==> src/rtl/bcd_scan_display.sv <==
// rtl/bcd_scan_display.sv - multiplexed BCD seven-segment scan driver with double-buffered digits
// Optional hex glyphs for codes 10..15 enabled by defining SEG_HEX_EN.
module bcd_scan_display #(
    parameter int NUM_DIGITS    = 4,
    parameter int REFRESH_DIV   = 50000,
    parameter int ACTIVE_LOW_AN = 1
) (
    input  logic                    clk,
    input  logic                    rst,
    input  logic                    load,
    input  logic [4*NUM_DIGITS-1:0] bcd_in,
    input  logic [NUM_DIGITS-1:0]   dp_in,
    input  logic                    blank_lz,
    output logic [7:0]              segment,
    output logic [NUM_DIGITS-1:0]   anode,
    output logic                    frame_done
);

    localparam int IDX_W = (NUM_DIGITS > 1) ? $clog2(NUM_DIGITS) : 1;
    localparam int DIV_W = (REFRESH_DIV > 1) ? $clog2(REFRESH_DIV) : 1;
    localparam logic [IDX_W-1:0] LAST_IDX = IDX_W'(NUM_DIGITS - 1);
    localparam logic [DIV_W-1:0] LAST_DIV = DIV_W'(REFRESH_DIV - 1);

    logic [DIV_W-1:0]        div_cnt;
    logic [IDX_W-1:0]        digit_idx;
    logic [4*NUM_DIGITS-1:0] active_bcd;
    logic [NUM_DIGITS-1:0]   active_dp;
    logic [4*NUM_DIGITS-1:0] pending_bcd;
    logic [NUM_DIGITS-1:0]   pending_dp;
    logic                    pending_valid;

    logic                    tick;
    logic                    frame_wrap;
    logic [3:0]              cur_digit;
    logic [7:0]              code;
    logic [NUM_DIGITS-1:0]   blank_mask;
    logic                    seen_nz;
    logic [7:0]              segment_nxt;
    logic [NUM_DIGITS-1:0]   an_onehot;

    function automatic logic [7:0] decode(input logic [3:0] v);
        logic [7:0] c;
        case (v)
            4'd0:    c = 8'hFC;
            4'd1:    c = 8'h60;
            4'd2:    c = 8'hDA;
            4'd3:    c = 8'hF2;
            4'd4:    c = 8'h66;
            4'd5:    c = 8'hB6;
            4'd6:    c = 8'hBE;
            4'd7:    c = 8'hE0;
            4'd8:    c = 8'hFE;
            4'd9:    c = 8'hF6;
`ifdef SEG_HEX_EN
            4'd10:   c = 8'hEE;
            4'd11:   c = 8'h3E;
            4'd12:   c = 8'h9C;
            4'd13:   c = 8'h7A;
            4'd14:   c = 8'h9E;
            default: c = 8'h8E;
`else
            default: c = 8'h00;
`endif
        endcase
        return c;
    endfunction

    assign tick       = (div_cnt == LAST_DIV);
    assign frame_wrap = tick && (digit_idx == LAST_IDX);

    always_comb begin
        cur_digit  = active_bcd[{digit_idx, 2'b00} +: 4];
        seen_nz    = 1'b0;
        blank_mask = '0;
        // Walk from the most significant digit; blank zeros until the first nonzero.
        for (int i = NUM_DIGITS - 1; i >= 1; i--) begin
            if (active_bcd[4*i +: 4] != 4'd0) begin
                seen_nz = 1'b1;
            end
            blank_mask[i] = ~seen_nz;
        end
        code        = decode(cur_digit);
        segment_nxt = {code[7:1], active_dp[digit_idx]};
        if (blank_lz && blank_mask[digit_idx]) begin
            segment_nxt[7:1] = 7'd0;
        end
        an_onehot            = '0;
        an_onehot[digit_idx] = 1'b1;
    end

    always_ff @(posedge clk) begin
        if (rst) begin
            div_cnt       <= '0;
            digit_idx     <= '0;
            active_bcd    <= '0;
            active_dp     <= '0;
            pending_bcd   <= '0;
            pending_dp    <= '0;
            pending_valid <= 1'b0;
            segment       <= 8'h00;
            anode         <= (ACTIVE_LOW_AN != 0) ? '1 : '0;
            frame_done    <= 1'b0;
        end else begin
            div_cnt <= tick ? '0 : div_cnt + 1'b1;
            if (tick) begin
                digit_idx <= (digit_idx == LAST_IDX) ? '0 : digit_idx + 1'b1;
            end
            if (frame_wrap && pending_valid) begin
                active_bcd    <= pending_bcd;
                active_dp     <= pending_dp;
                pending_valid <= 1'b0;
            end
            // A load on the commit cycle lands in pending after the old value moves out.
            if (load) begin
                pending_bcd   <= bcd_in;
                pending_dp    <= dp_in;
                pending_valid <= 1'b1;
            end
            segment    <= segment_nxt;
            anode      <= (ACTIVE_LOW_AN != 0) ? ~an_onehot : an_onehot;
            frame_done <= frame_wrap;
        end
    end

endmodule
==> config.mk <==
export PLATFORM = asap7
export DESIGN_NAME = bcd_scan_display
export DESIGN_NICKNAME = d
export VERILOG_FILES = /design/src/rtl/bcd_scan_display.sv
export SDC_FILE = /design/constraint.sdc
export NUM_CORES = 1
export LEC_CHECK = 0
export ABC_AREA = 1
export BUFFER_PORTS_ARGS = -buffer_cell BUFx3_ASAP7_75t_R
export CELL_PAD_IN_SITES_DETAIL_PLACEMENT = 0
export CELL_PAD_IN_SITES_GLOBAL_PLACEMENT = 2
export CORE_ASPECT_RATIO = 0.5
export CORE_MARGIN = 1.2
export CORE_UTILIZATION = 42
export CORNER = TC
export CTS_CLUSTER_SIZE = 28
export DETAILED_ROUTE_END_ITERATION = 8
export PLACE_DENSITY_LB_ADDON = 0.1
export SYNTH_ARGS = -nofsm -noshare
export SYNTH_HDL_FRONTEND = slang
export SYNTH_SLANG_ARGS = --single-unit
==> constraint.sdc <==
# times in ps, capacitances in fF
create_clock -name clk -period 538 [get_ports clk]
set_input_delay 107.6 -clock clk [delete_from_list [all_inputs] [get_ports clk]]
set_output_delay 107.6 -clock clk [all_outputs]
set_load 2 [all_outputs]
==> key figures, run 1 <==
Clock tree
  • Setup repair bufs after CTS: 0
  • Worst skew pair latency: around 63 ps
  • CTS buffer count: 9
  • CTS tree: done
  • Clk buf depth: 2
  • Clk root buf: BUFx4
  • Hold Buf Count CTS: 0
  • Post-cts sizing count: 0
  • CTS H-tree lvls: 3
  • # clock sinks: 72
  • Reg clk slew, reported paths: 23 ps

Drt
  • Vias post-DR: 3330
  • Post-DR wirelength/cell: about 1.8 µm
  • Final ANT Viol Nets: 0
  • DR pass1 iterations: 4
  • 1st-iter DRT viols: 89
  • Residual DRC: 0
  • Routed WL: just over 900 µm
  • Via density per instance: 6.581

Die
  • Core Region: around 120 µm²
  • Total die area: 190.4 µm²
  • Die Ht: roughly 10 µm
  • Top Ports: 37
  • FP Rows: 28
  • Starting Density: between 40 and 50%
  • Chip width: around 18 µm

Worst setup path
  • Critical path endpoint category: flop
  • Critical Path, Cell by Cell: NOR2x2 > AND3x1 > INVx1 > NOR3x1 > BUFx3 > NAND3x1 > AOI21x1
  • Reg-to-reg startpoint: div_cnt[0]
  • Critical path origin: div_cnt[0]
  • Worst EP required: about 600 ps
  • R2R cell count: 7
  • Crit path buf inv count: 2
  • Worst-path fanout max: 11
  • Startpoint Class: flop
  • R2R Path End: active_dp[3]
  • Max stage delay on crit path: a little under 70 ps
  • CP Class: reg2reg
  • CP max-delay cell: NOR3x1
  • FF-to-FF setup slack: slightly below 200 ps
  • Worst EP arrival: roughly 390 ps
  • Top delay family on crit path: simple AND/OR/NAND/NOR gates

Power and ir drop
  • Clock Power Share: roughly 39%
  • Switching pwr: 0.00007161 W
  • Sequential share of power: about half
  • VDD IR-drop max: 1.884 mV
  • P_leak: between 50 and 60 nW
  • Sw frac: roughly 23%
  • Internal power: 0.0002435 W
  • Combinational Power Share: around 9%
  • P per Cell Area: ~5300 nW/µm²

GRT
  • Largest net degree at the start of global routing: 27
  • Overflow after GRT: 0
  • Vias in the first global route: approximately 3.3k
  • Global-route wire length before repair: ~1500 µm
  • Global-route total usage across every layer: between 6 and 7%

Placement
  • Post-DP HPWL: between 600 and 700 µm
  • RePlAce Congestion: between 0.5 and 0.6
  • Buffers added on ports: 36
  • Inst Count DP: a little under 500

Timing
  • Fmax: 2910 MHz
  • Setup TNS: 0 ps
  • RSZ-0062 raised after global routing: no
  • Clk_skew: between 3 and 4 ps
  • Tightest Pin Transition: between 200 and 250 ps
  • Slew HR: around a quarter
  • Setup violations, final: 0
  • Tcrit/Tclk final: 63.87%
  • Final Hold Vio Count: 0
  • Final count of pins violating max slew: 0
  • Final min period: between 300 and 400 ps

Flow run
  • Max-Cap Viols: 0

Logic synthesis
  • Library cells used by synthesis: 26
  • Area leader, netlist: DFFHQNx1
  • Gate Count Post-Synth: around 420
  • Ys async rst share: 0%
  • Synthesized Nets: between 400 and 500
  • Post-synth top area share: approximately two fifths
  • Synth top cells by count: 76 x INVx1, 72 x DFFHQNx1, 44 x OA21x2, 36 x AOI21x1
  • Top_reg_cell synth: DFFHQNx1
  • Warning count from the yosys run: 1
  • Post-synthesis sequential area ratio: a little under 40%
  • Syn Area/Cell: roughly 0.13 µm²
  • Post-Syn Area: between 50 and 60 µm²
  • Area contributors post-synth: DFFHQNx1 39%, OA21x2 8.4%, AOI21x1 7.9%, NAND3x1 7.5%, INVx1 6.2%
  • Most frequent cell after synthesis: INVx1
  • #FFs+latches synth: 72

Layout
  • Final #Nets: 469
  • Fillers: slightly above 600
  • Area growth syn-to-layout: 10.32%
  • Ant. Diodes: 0
  • Final std cells w/o fill: 506
  • Fraction of layout cells with a size suffix above 1: ~28%

Worst hold path
  • Hold Path Cell Cnt: 3
  • Worst Hold Path EP: active_dp[1]
  • Worst Hold Class: reg2reg
  • Hold Startpoint: active_dp[1]

Status
  • Status: finished, final reports clean
power by group through the flow:
stage          clock [W]  sequential, W  combinational [W]
2_1_floorplan          0       0.000169          0.0000219
3_3_place_gp           0       0.000169          0.0000280
3_5_place_dp           0       0.000169          0.0000283
4_1_cts         0.000126       0.000163          0.0000284
5_1_grt         0.000131       0.000163          0.0000297
6_report        0.000124       0.000163          0.0000283
worst max path at each step:
| stage | end | depth (start not counted) |
|---|---|---|
| floorplan | pending_bcd[11] | 5 |
| global placement | pending_bcd[1] | 4 |
| detailed placement | pending_bcd[1] | 4 |
| CTS | active_bcd[11] | 7 |
| global route | active_bcd[0] | 4 |
| finish | active_dp[3] | 7 |
stage by stage:
step | power [W] | area (µm²) | util (%) | worst slack (ps) | hold slack, ps
floorplan | 0.0001910 | 53.42 | - | 266.7 | 60.49
global route | 0.0003236 | 58.93 | 49.10 | 176.3 | 60.25
detailed placement | 0.0001975 | 56.88 | 47.39 | 165.7 | 62.80
CTS | 0.0003175 | 58.93 | 49.10 | 194.5 | 62.79
finish | 0.0003152 | 58.93 | 49.10 | 194.4 | 62.24
global placement | 0.0001972 | 56.88 | 47.39 | 170.4 | 62.43
flip-flops by register name, summed over array words and instances (netlist names):
register	flops
active_bcd	16
div_cnt	16
pending_bcd	16
segment	8
active_dp	4
anode	4
pending_dp	4
digit_idx	2
frame_done	1
pending_valid	1
cell type report:
class / instances / area (µm²) / share of cell area, %
multi-input cells: 243 / 27.25 / 46.24
clock buffers: 16 / 2.056 / 3.488
inverters: 80 / 3.587 / 6.086
repair buffers: 39 / 3.412 / 5.789
well taps: 56 / 1.633 / 2.771
flip-flops and latches: 72 / 21.00 / 35.63
worst register-to-register path: cells and delay by family (launching register included):
family          cells  stage delay (ps)
compound gates      1               14
buf+inv             2               87
flops               1               68
simple gates        4              159
metal layers:
layer | GRT usage [%] | wire, µm | vias to the layer above
M1 | - | - | 1392
M2 | 14.63 | 424 | 1799
M3 | 10.75 | 394 | 108
M4 | 3.196 | 73 | 31
M5 | 1.441 | 21 | 0
M6 | 0 | 0 | 0
M7 | 0 | 0 | -
placed cells by master (no fill, tap or decap), types with 3 or more instances in the layout:
cell type,instances
AND2x2,9
AND3x1,17
AO21x1,5
AOI21x1,36
AOI22x1,6
BUFx3,39
BUFx4,9
BUFx4f,3
DFFHQNx1,72
INVx1,76
INVx2,3
NAND2x1,26
NAND2x2,5
NAND3x1,25
NOR2x1,20
NOR2x2,9
NOR3x1,5
OA21x2,44
OAI21x1,26
logic make-up (layout without fill, tap and decap cells):
family                 after synthesis  after routing  synth area share (%)
and+or+nand+nor                    123            123                 25.85
AOI/OAI and AO/OA                  120            120                 25.16
DFF                                 72             72                 39.30
buffers and inverters              100            135                 9.689
Power figures use the tool's default switching activity.
==> run 2, diff against run 1 <==
Settings changed: CORE_UTILIZATION 42 to 39.
Clock period 538 ps to 320 ps, I/O delays scaled along.
==> key figures, run 2 (synthesis results as in run 1) <==
Power and ir drop
  • Sequential share of power: 53.7%
  • Switching pwr: between 0.0001 and 0.00015 W
  • Sw frac: between 20% and 30%
  • P_leak: 52.71 nW
  • P per Cell Area: 8569 nW/µm²
  • Internal power: 0.0003878 W
  • Combinational Power Share: under 10%
  • VDD IR-drop max: about 2.3 mV
  • Clock Power Share: between 30% and 40%

Timing
  • Final Hold Vio Count: 0
  • Slew HR: 54.30%
  • Tightest Pin Transition: 146.2 ps
  • Clk_skew: between 4 and 5 ps
  • RSZ-0062 raised after global routing: no
  • Final count of pins violating max slew: 0
  • Final min period: between 200 and 300 ps
  • Hold Slack: just over 20 ps
  • Tcrit/Tclk final: between 80% and 90%
  • Setup TNS: 0 ps
  • Setup violations, final: 0
  • Fmax: between 3000 and 4000 MHz
  • Setup slack after layout: between 40 and 50 ps

Worst setup path
  • Critical path origin: div_cnt[12]
  • Worst-path fanout max: 21
  • Reg-to-reg startpoint: div_cnt[12]
  • Max stage delay on crit path: approximately 73 ps
  • CP Class: reg2reg
  • Startpoint Class: flop
  • CP Depth: 8
  • CP max-delay cell: DFFHQNx1
  • R2R cell count: 8
  • Top delay family on crit path: simple AND/OR/NAND/NOR gates
  • Critical path endpoint category: flop
  • FF-to-FF setup slack: around 46 ps
  • Worst EP arrival: roughly 320 ps
  • Worst Setup EP: active_bcd[4]
  • Critical Path, Cell by Cell: NAND2x1 > NOR2x1 > INVx1 > NOR3x1 > NAND3x1 > BUFx6f > OAI21x1 > AOI21x1
  • Worst EP required: between 300 and 400 ps
  • R2R Path End: active_bcd[4]
  • Crit path buf inv count: 2

GRT
  • Global-route total usage across every layer: between 6 and 7%
  • Overflow after GRT: 0
  • Vias in the first global route: 3170
  • Global-route wire length before repair: around 1500 µm
  • Largest net degree at the start of global routing: 26

Clock tree
  • Reg clk slew, reported paths: about 24 ps
  • Setup repair bufs after CTS: 0
  • CTS buffer count: 9
  • # clock sinks: around 70
  • CTS H-tree lvls: 3
  • Clk buf depth: 2
  • Worst skew pair latency: 63 ps
  • Hold Buf Count CTS: 0
  • Post-cts sizing count: 0
  • CTS tree: done
  • Clk root buf: BUFx4

Placement
  • Placed Instance Area: 57.72 µm²
  • RePlAce Congestion: between 0.5 and 0.6
  • Post-DP HPWL: 734.8 µm
  • Buffers added on ports: 36
  • Post-placement setup slack: 43.44 ps

Layout
  • Most common cell after layout, fill and taps aside: INVx1
  • Commonest non-fill, non-tap cells in the layout: 76 x INVx1, 72 x DFFHQNx1, 44 x OA21x2, 44 x BUFx3, 36 x AOI21x1
  • Area taken by multi-input logic gates: about 27 µm²
  • Register area: 21.00 µm²
  • Final instance area: ~60 µm²
  • Final #Nets: 476
  • Largest regs: active_bcd x16, div_cnt x16, pending_bcd x16
  • Final core utilization: ~45%
  • Area growth syn-to-layout: 11.38%
  • Fraction of layout cells with a size suffix above 1: about 30%
  • Fillers: about 690
  • Ant. Diodes: 0

Die
  • FP Rows: 30
  • Core Region: between 100 and 150 µm²
  • Die Ht: about 11 µm
  • Top Ports: 37
  • Chip width: approximately 19 µm
  • Total die area: 202.3 µm²
  • Starting Density: 40.04%

Drt
  • Post-DR wirelength/cell: ~1.8 µm
  • Residual DRC: 0
  • 1st-iter DRT viols: 34
  • Via density per instance: ~6.5
  • Routed WL: around 950 µm
  • Vias post-DR: roughly 3.4k
  • Final ANT Viol Nets: 0
  • DR pass1 iterations: 2

Worst hold path
  • Worst Hold Class: in2reg

Flow run
  • Max-Cap Viols: 0

Status
  • Status: finished, final reports clean
-- run 2: cell count changes in the layout (fill, tap and decap cells not counted), sizes merged --
cell	previous run	this run
BUF	55	61
INV	80	81
-- run 2: worst min path at each step --
stage | start | to | slack, ps | cells after the start
global route | bcd_in[8] | pending_bcd[8] | 16 | 2
detailed placement | div_cnt[10] | div_cnt[10] | 64 | 1
global placement | div_cnt[10] | div_cnt[10] | 63 | 1
CTS | dp_in[1] | pending_dp[1] | 18 | 2
finish | bcd_in[8] | pending_bcd[8] | 20 | 2
floorplan | div_cnt[10] | div_cnt[10] | 60 | 1
-- run 2: through the flow --
stage / total power, W / cells
floorplan: 0.0003212 / 415
global placement: 0.0003327 / 501
detailed placement: 0.0003330 / 501
CTS: 0.0005148 / 517
global route: 0.0005262 / 517
finish: 0.0005099 / 517
-- run 2: cell type report --
| type | count | area share (%) |
|---|---|---|
| clock inverters | 1 | 0.1225 |
| well taps | 60 | 2.940 |
| clock buffers | 15 | 2.867 |
| multi-input cells | 243 | 45.80 |
| repair buffers | 46 | 6.959 |
| inverters | 80 | 6.028 |
| flip-flops and latches | 72 | 35.29 |
-- run 2: power groups by stage --
stage / combinational, W / clock (W) / sequential (W)
3_3_place_gp: 0.0000481 / 0 / 0.000285
3_5_place_dp: 0.0000483 / 0 / 0.000285
4_1_cts: 0.0000486 / 0.000193 / 0.000274
2_1_floorplan: 0.0000368 / 0 / 0.000284
6_report: 0.0000481 / 0.000188 / 0.000274
5_1_grt: 0.0000507 / 0.000202 / 0.000274
-- run 2: per-layer routing --
| layer | vias to the layer above | wire length, µm | global-route usage (%) |
|---|---|---|---|
| M4 | 29 | 64 | 2.547 |
| M2 | 1819 | 455 | 14.62 |
| M1 | 1406 | - | - |
| M6 | 0 | 0 | 0 |
| M7 | - | 0 | 0 |
| M3 | 108 | 397 | 10.59 |
| M5 | 0 | 33 | 1.644 |
-- run 2: worst register-to-register path: stages, from the launching register on --
cell and delay (ps):
DFFHQNx1 73, NAND2x1 26, NOR2x1 20, INVx1 20
NOR3x1 27, NAND3x1 24, BUFx6f 36, OAI21x1 20
AOI21x1 14
==> run 3, diff against run 2 <==
Settings changed: BUFFER_PORTS_ARGS -buffer_cell BUFx3_ASAP7_75t_R to -buffer_cell BUFx4_ASAP7_75t_R.
Clock period 320 ps to 254 ps, I/O delays scaled along.
==> key figures, run 3 (synthesis results as in run 1) <==
Status
  • Status: finished, final reports clean

GRT
  • Vias in the first global route: roughly 3.3k
  • Global-route wire length before repair: roughly 1600 µm
  • Largest net degree at the start of global routing: 23
  • Overflow after GRT: 0
  • Global-route total usage across every layer: ~6%

Layout
  • Largest regs: active_bcd x16, div_cnt x16, pending_bcd x16
  • Final instance area: roughly 64 µm²
  • Final #Nets: between 500 and 600
  • Commonest non-fill, non-tap cells in the layout: 72 x INVx1, 71 x DFFHQNx1, 45 x BUFx4
  • Area growth syn-to-layout: 20.22%
  • Final std cells w/o fill: ~550
  • Ant. Diodes: 0
  • Fraction of layout cells with a size suffix above 1: between 30% and 40%
  • Most common cell after layout, fill and taps aside: INVx1

Flow run
  • Max-Cap Viols: 0

Drt
  • Residual DRC: 0
  • Post-DR wirelength/cell: around 1.7 µm
  • Routed WL: ~960 µm
  • Vias post-DR: ~3.5k
  • Via density per instance: between 6 and 7
  • 1st-iter DRT viols: approximately 110
  • Final ANT Viol Nets: 0
  • DR pass1 iterations: 3

Placement
  • Post-placement setup slack: -4.705 ps
  • Inst Count DP: between 500 and 600
  • Buffers added on ports: 36
  • Placed Instance Area: between 60 and 70 µm²
  • RePlAce Congestion: between 0.5 and 0.6
  • Post-DP HPWL: roughly 770 µm

Timing
  • Tcrit/Tclk final: between 90% and 100%
  • Clk_skew: 4.776 ps
  • Fmax: 4055 MHz
  • RSZ-0062 raised after global routing: yes
  • Setup violations, final: 0
  • Final min period: about 250 ps
  • Final Hold Vio Count: 0
  • Slew HR: between 70 and 80%
  • Final count of pins violating max slew: 0
  • Setup slack after layout: around 7.4 ps
  • Tightest Pin Transition: around 85 ps
  • Setup TNS: 0 ps

Worst setup path
  • CP max-delay cell: DFFHQNx2
  • Worst EP required: 304 ps
  • Reg-to-reg startpoint: digit_idx[1]
  • Most frequent CP cell: NOR2x2
  • Critical path endpoint category: flop
  • Startpoint Class: flop
  • FF-to-FF setup slack: approximately 7.4 ps
  • Worst-path fanout max: 8
  • Worst EP arrival: just under 300 ps
  • Worst Setup EP: segment[4]
  • Critical path origin: digit_idx[1]
  • R2R Path End: segment[4]
  • Critical Path, Cell by Cell: BUFx6f > NOR2x2 > AOI22x1 > NAND2x2 > NOR2x2 > NOR2x2 > NAND2x1 > AOI21x1
  • Max stage delay on crit path: between 70 and 80 ps
  • R2R cell count: 8
  • CP Class: reg2reg

Power and ir drop
  • P_leak: between 60 and 70 nW
  • Pwr Total: between 0.0006 and 0.0007 W
  • VDD IR-drop max: roughly 3.9 mV
  • P per Cell Area: about 11000 nW/µm²

Die
  • Starting Density: between 40% and 50%
  • FP Rows: 30
  • Total die area: 202.3 µm²
  • Top Ports: 37
  • Die Ht: ~11 µm
  • Core Region: 133.4 µm²
  • Chip width: around 19 µm

Clock tree
  • # clock sinks: 72
  • Clk buf depth: 2
  • Hold Buf Count CTS: 0
  • Worst skew pair latency: approximately 63 ps
  • CTS buffer count: 9
  • Clk root buf: BUFx4
  • CTS H-tree lvls: 3
  • Reg clk slew, reported paths: 25 ps
  • CTS tree: done

Worst hold path
  • Worst Hold Class: in2reg
[run 3: cell types whose count changed in the layout (fill, tap and decap cells not counted), sizes merged]
cell,delta
INV,+1
BUF,+36
[run 3: worst min path at each step]
stage                       from               to  slack [ps]  cells after the start
finish                bcd_in[10]  pending_bcd[10]          15                      2
global route           bcd_in[4]   pending_bcd[4]          10                      2
CTS                    bcd_in[4]   pending_bcd[4]          14                      2
detailed placement  active_dp[3]     active_dp[3]          64                      3
global placement    active_dp[2]     active_dp[2]          63                      3
floorplan            div_cnt[10]      div_cnt[10]          60                      1
[run 3: stage by stage]
step / util [%] / hold slack (ps)
finish: 48.14 / 14.80
global route: 48.14 / 10.21
CTS: 47.40 / 13.76
detailed placement: 45.62 / 63.56
global placement: 45.62 / 62.83
floorplan: - / 60.49
[run 3: what timing repair did]
action                     in CTS  in global routing
setup buffers                   1                  8
resized for setup               1                 10
cloned                          0                  1
pin swaps                       0                 11
setup endpoints to repair       4                 27
[run 3: worst max-delay path: cells and delay by family (launching register included)]
family,cells,cell delay (ps)
AND/OR/NAND/NOR,5,97
flip-flops,1,78
AO/OA/AOI/OAI,2,30
buffers and inverters,1,27
[run 3: report_power, final]
group | switching (W) | leakage, nW | internal, W
clock network | 0.000123 | 3.00 | 0.000162
registers | 0.00000347 | 16.1 | 0.000341
logic | 0.0000338 | 43.8 | 0.0000309
total | 0.000160 | 62.9 | 0.000534
[run 3: area by class of cell]
class                      instances  area [µm²]
inverter                          80       3.674
tap                               60       1.750
clock inverter                     2      0.1458
timing repair buffer              83       8.252
multi-input combinational        243       27.31
clock buffer                      14       2.085
sequential                        72       21.01
fill                             709       69.18
[run 3: routing by layer]
layer  GRT usage [%]  routed length [µm]  up-vias
M1                 -                   -     1480
M2             14.95                 444     1888
M3             11.05                 430      123
M4             2.433                  58       34
M5             1.478                  28        0
M6                 0                   0        0
M7                 0                   0        -
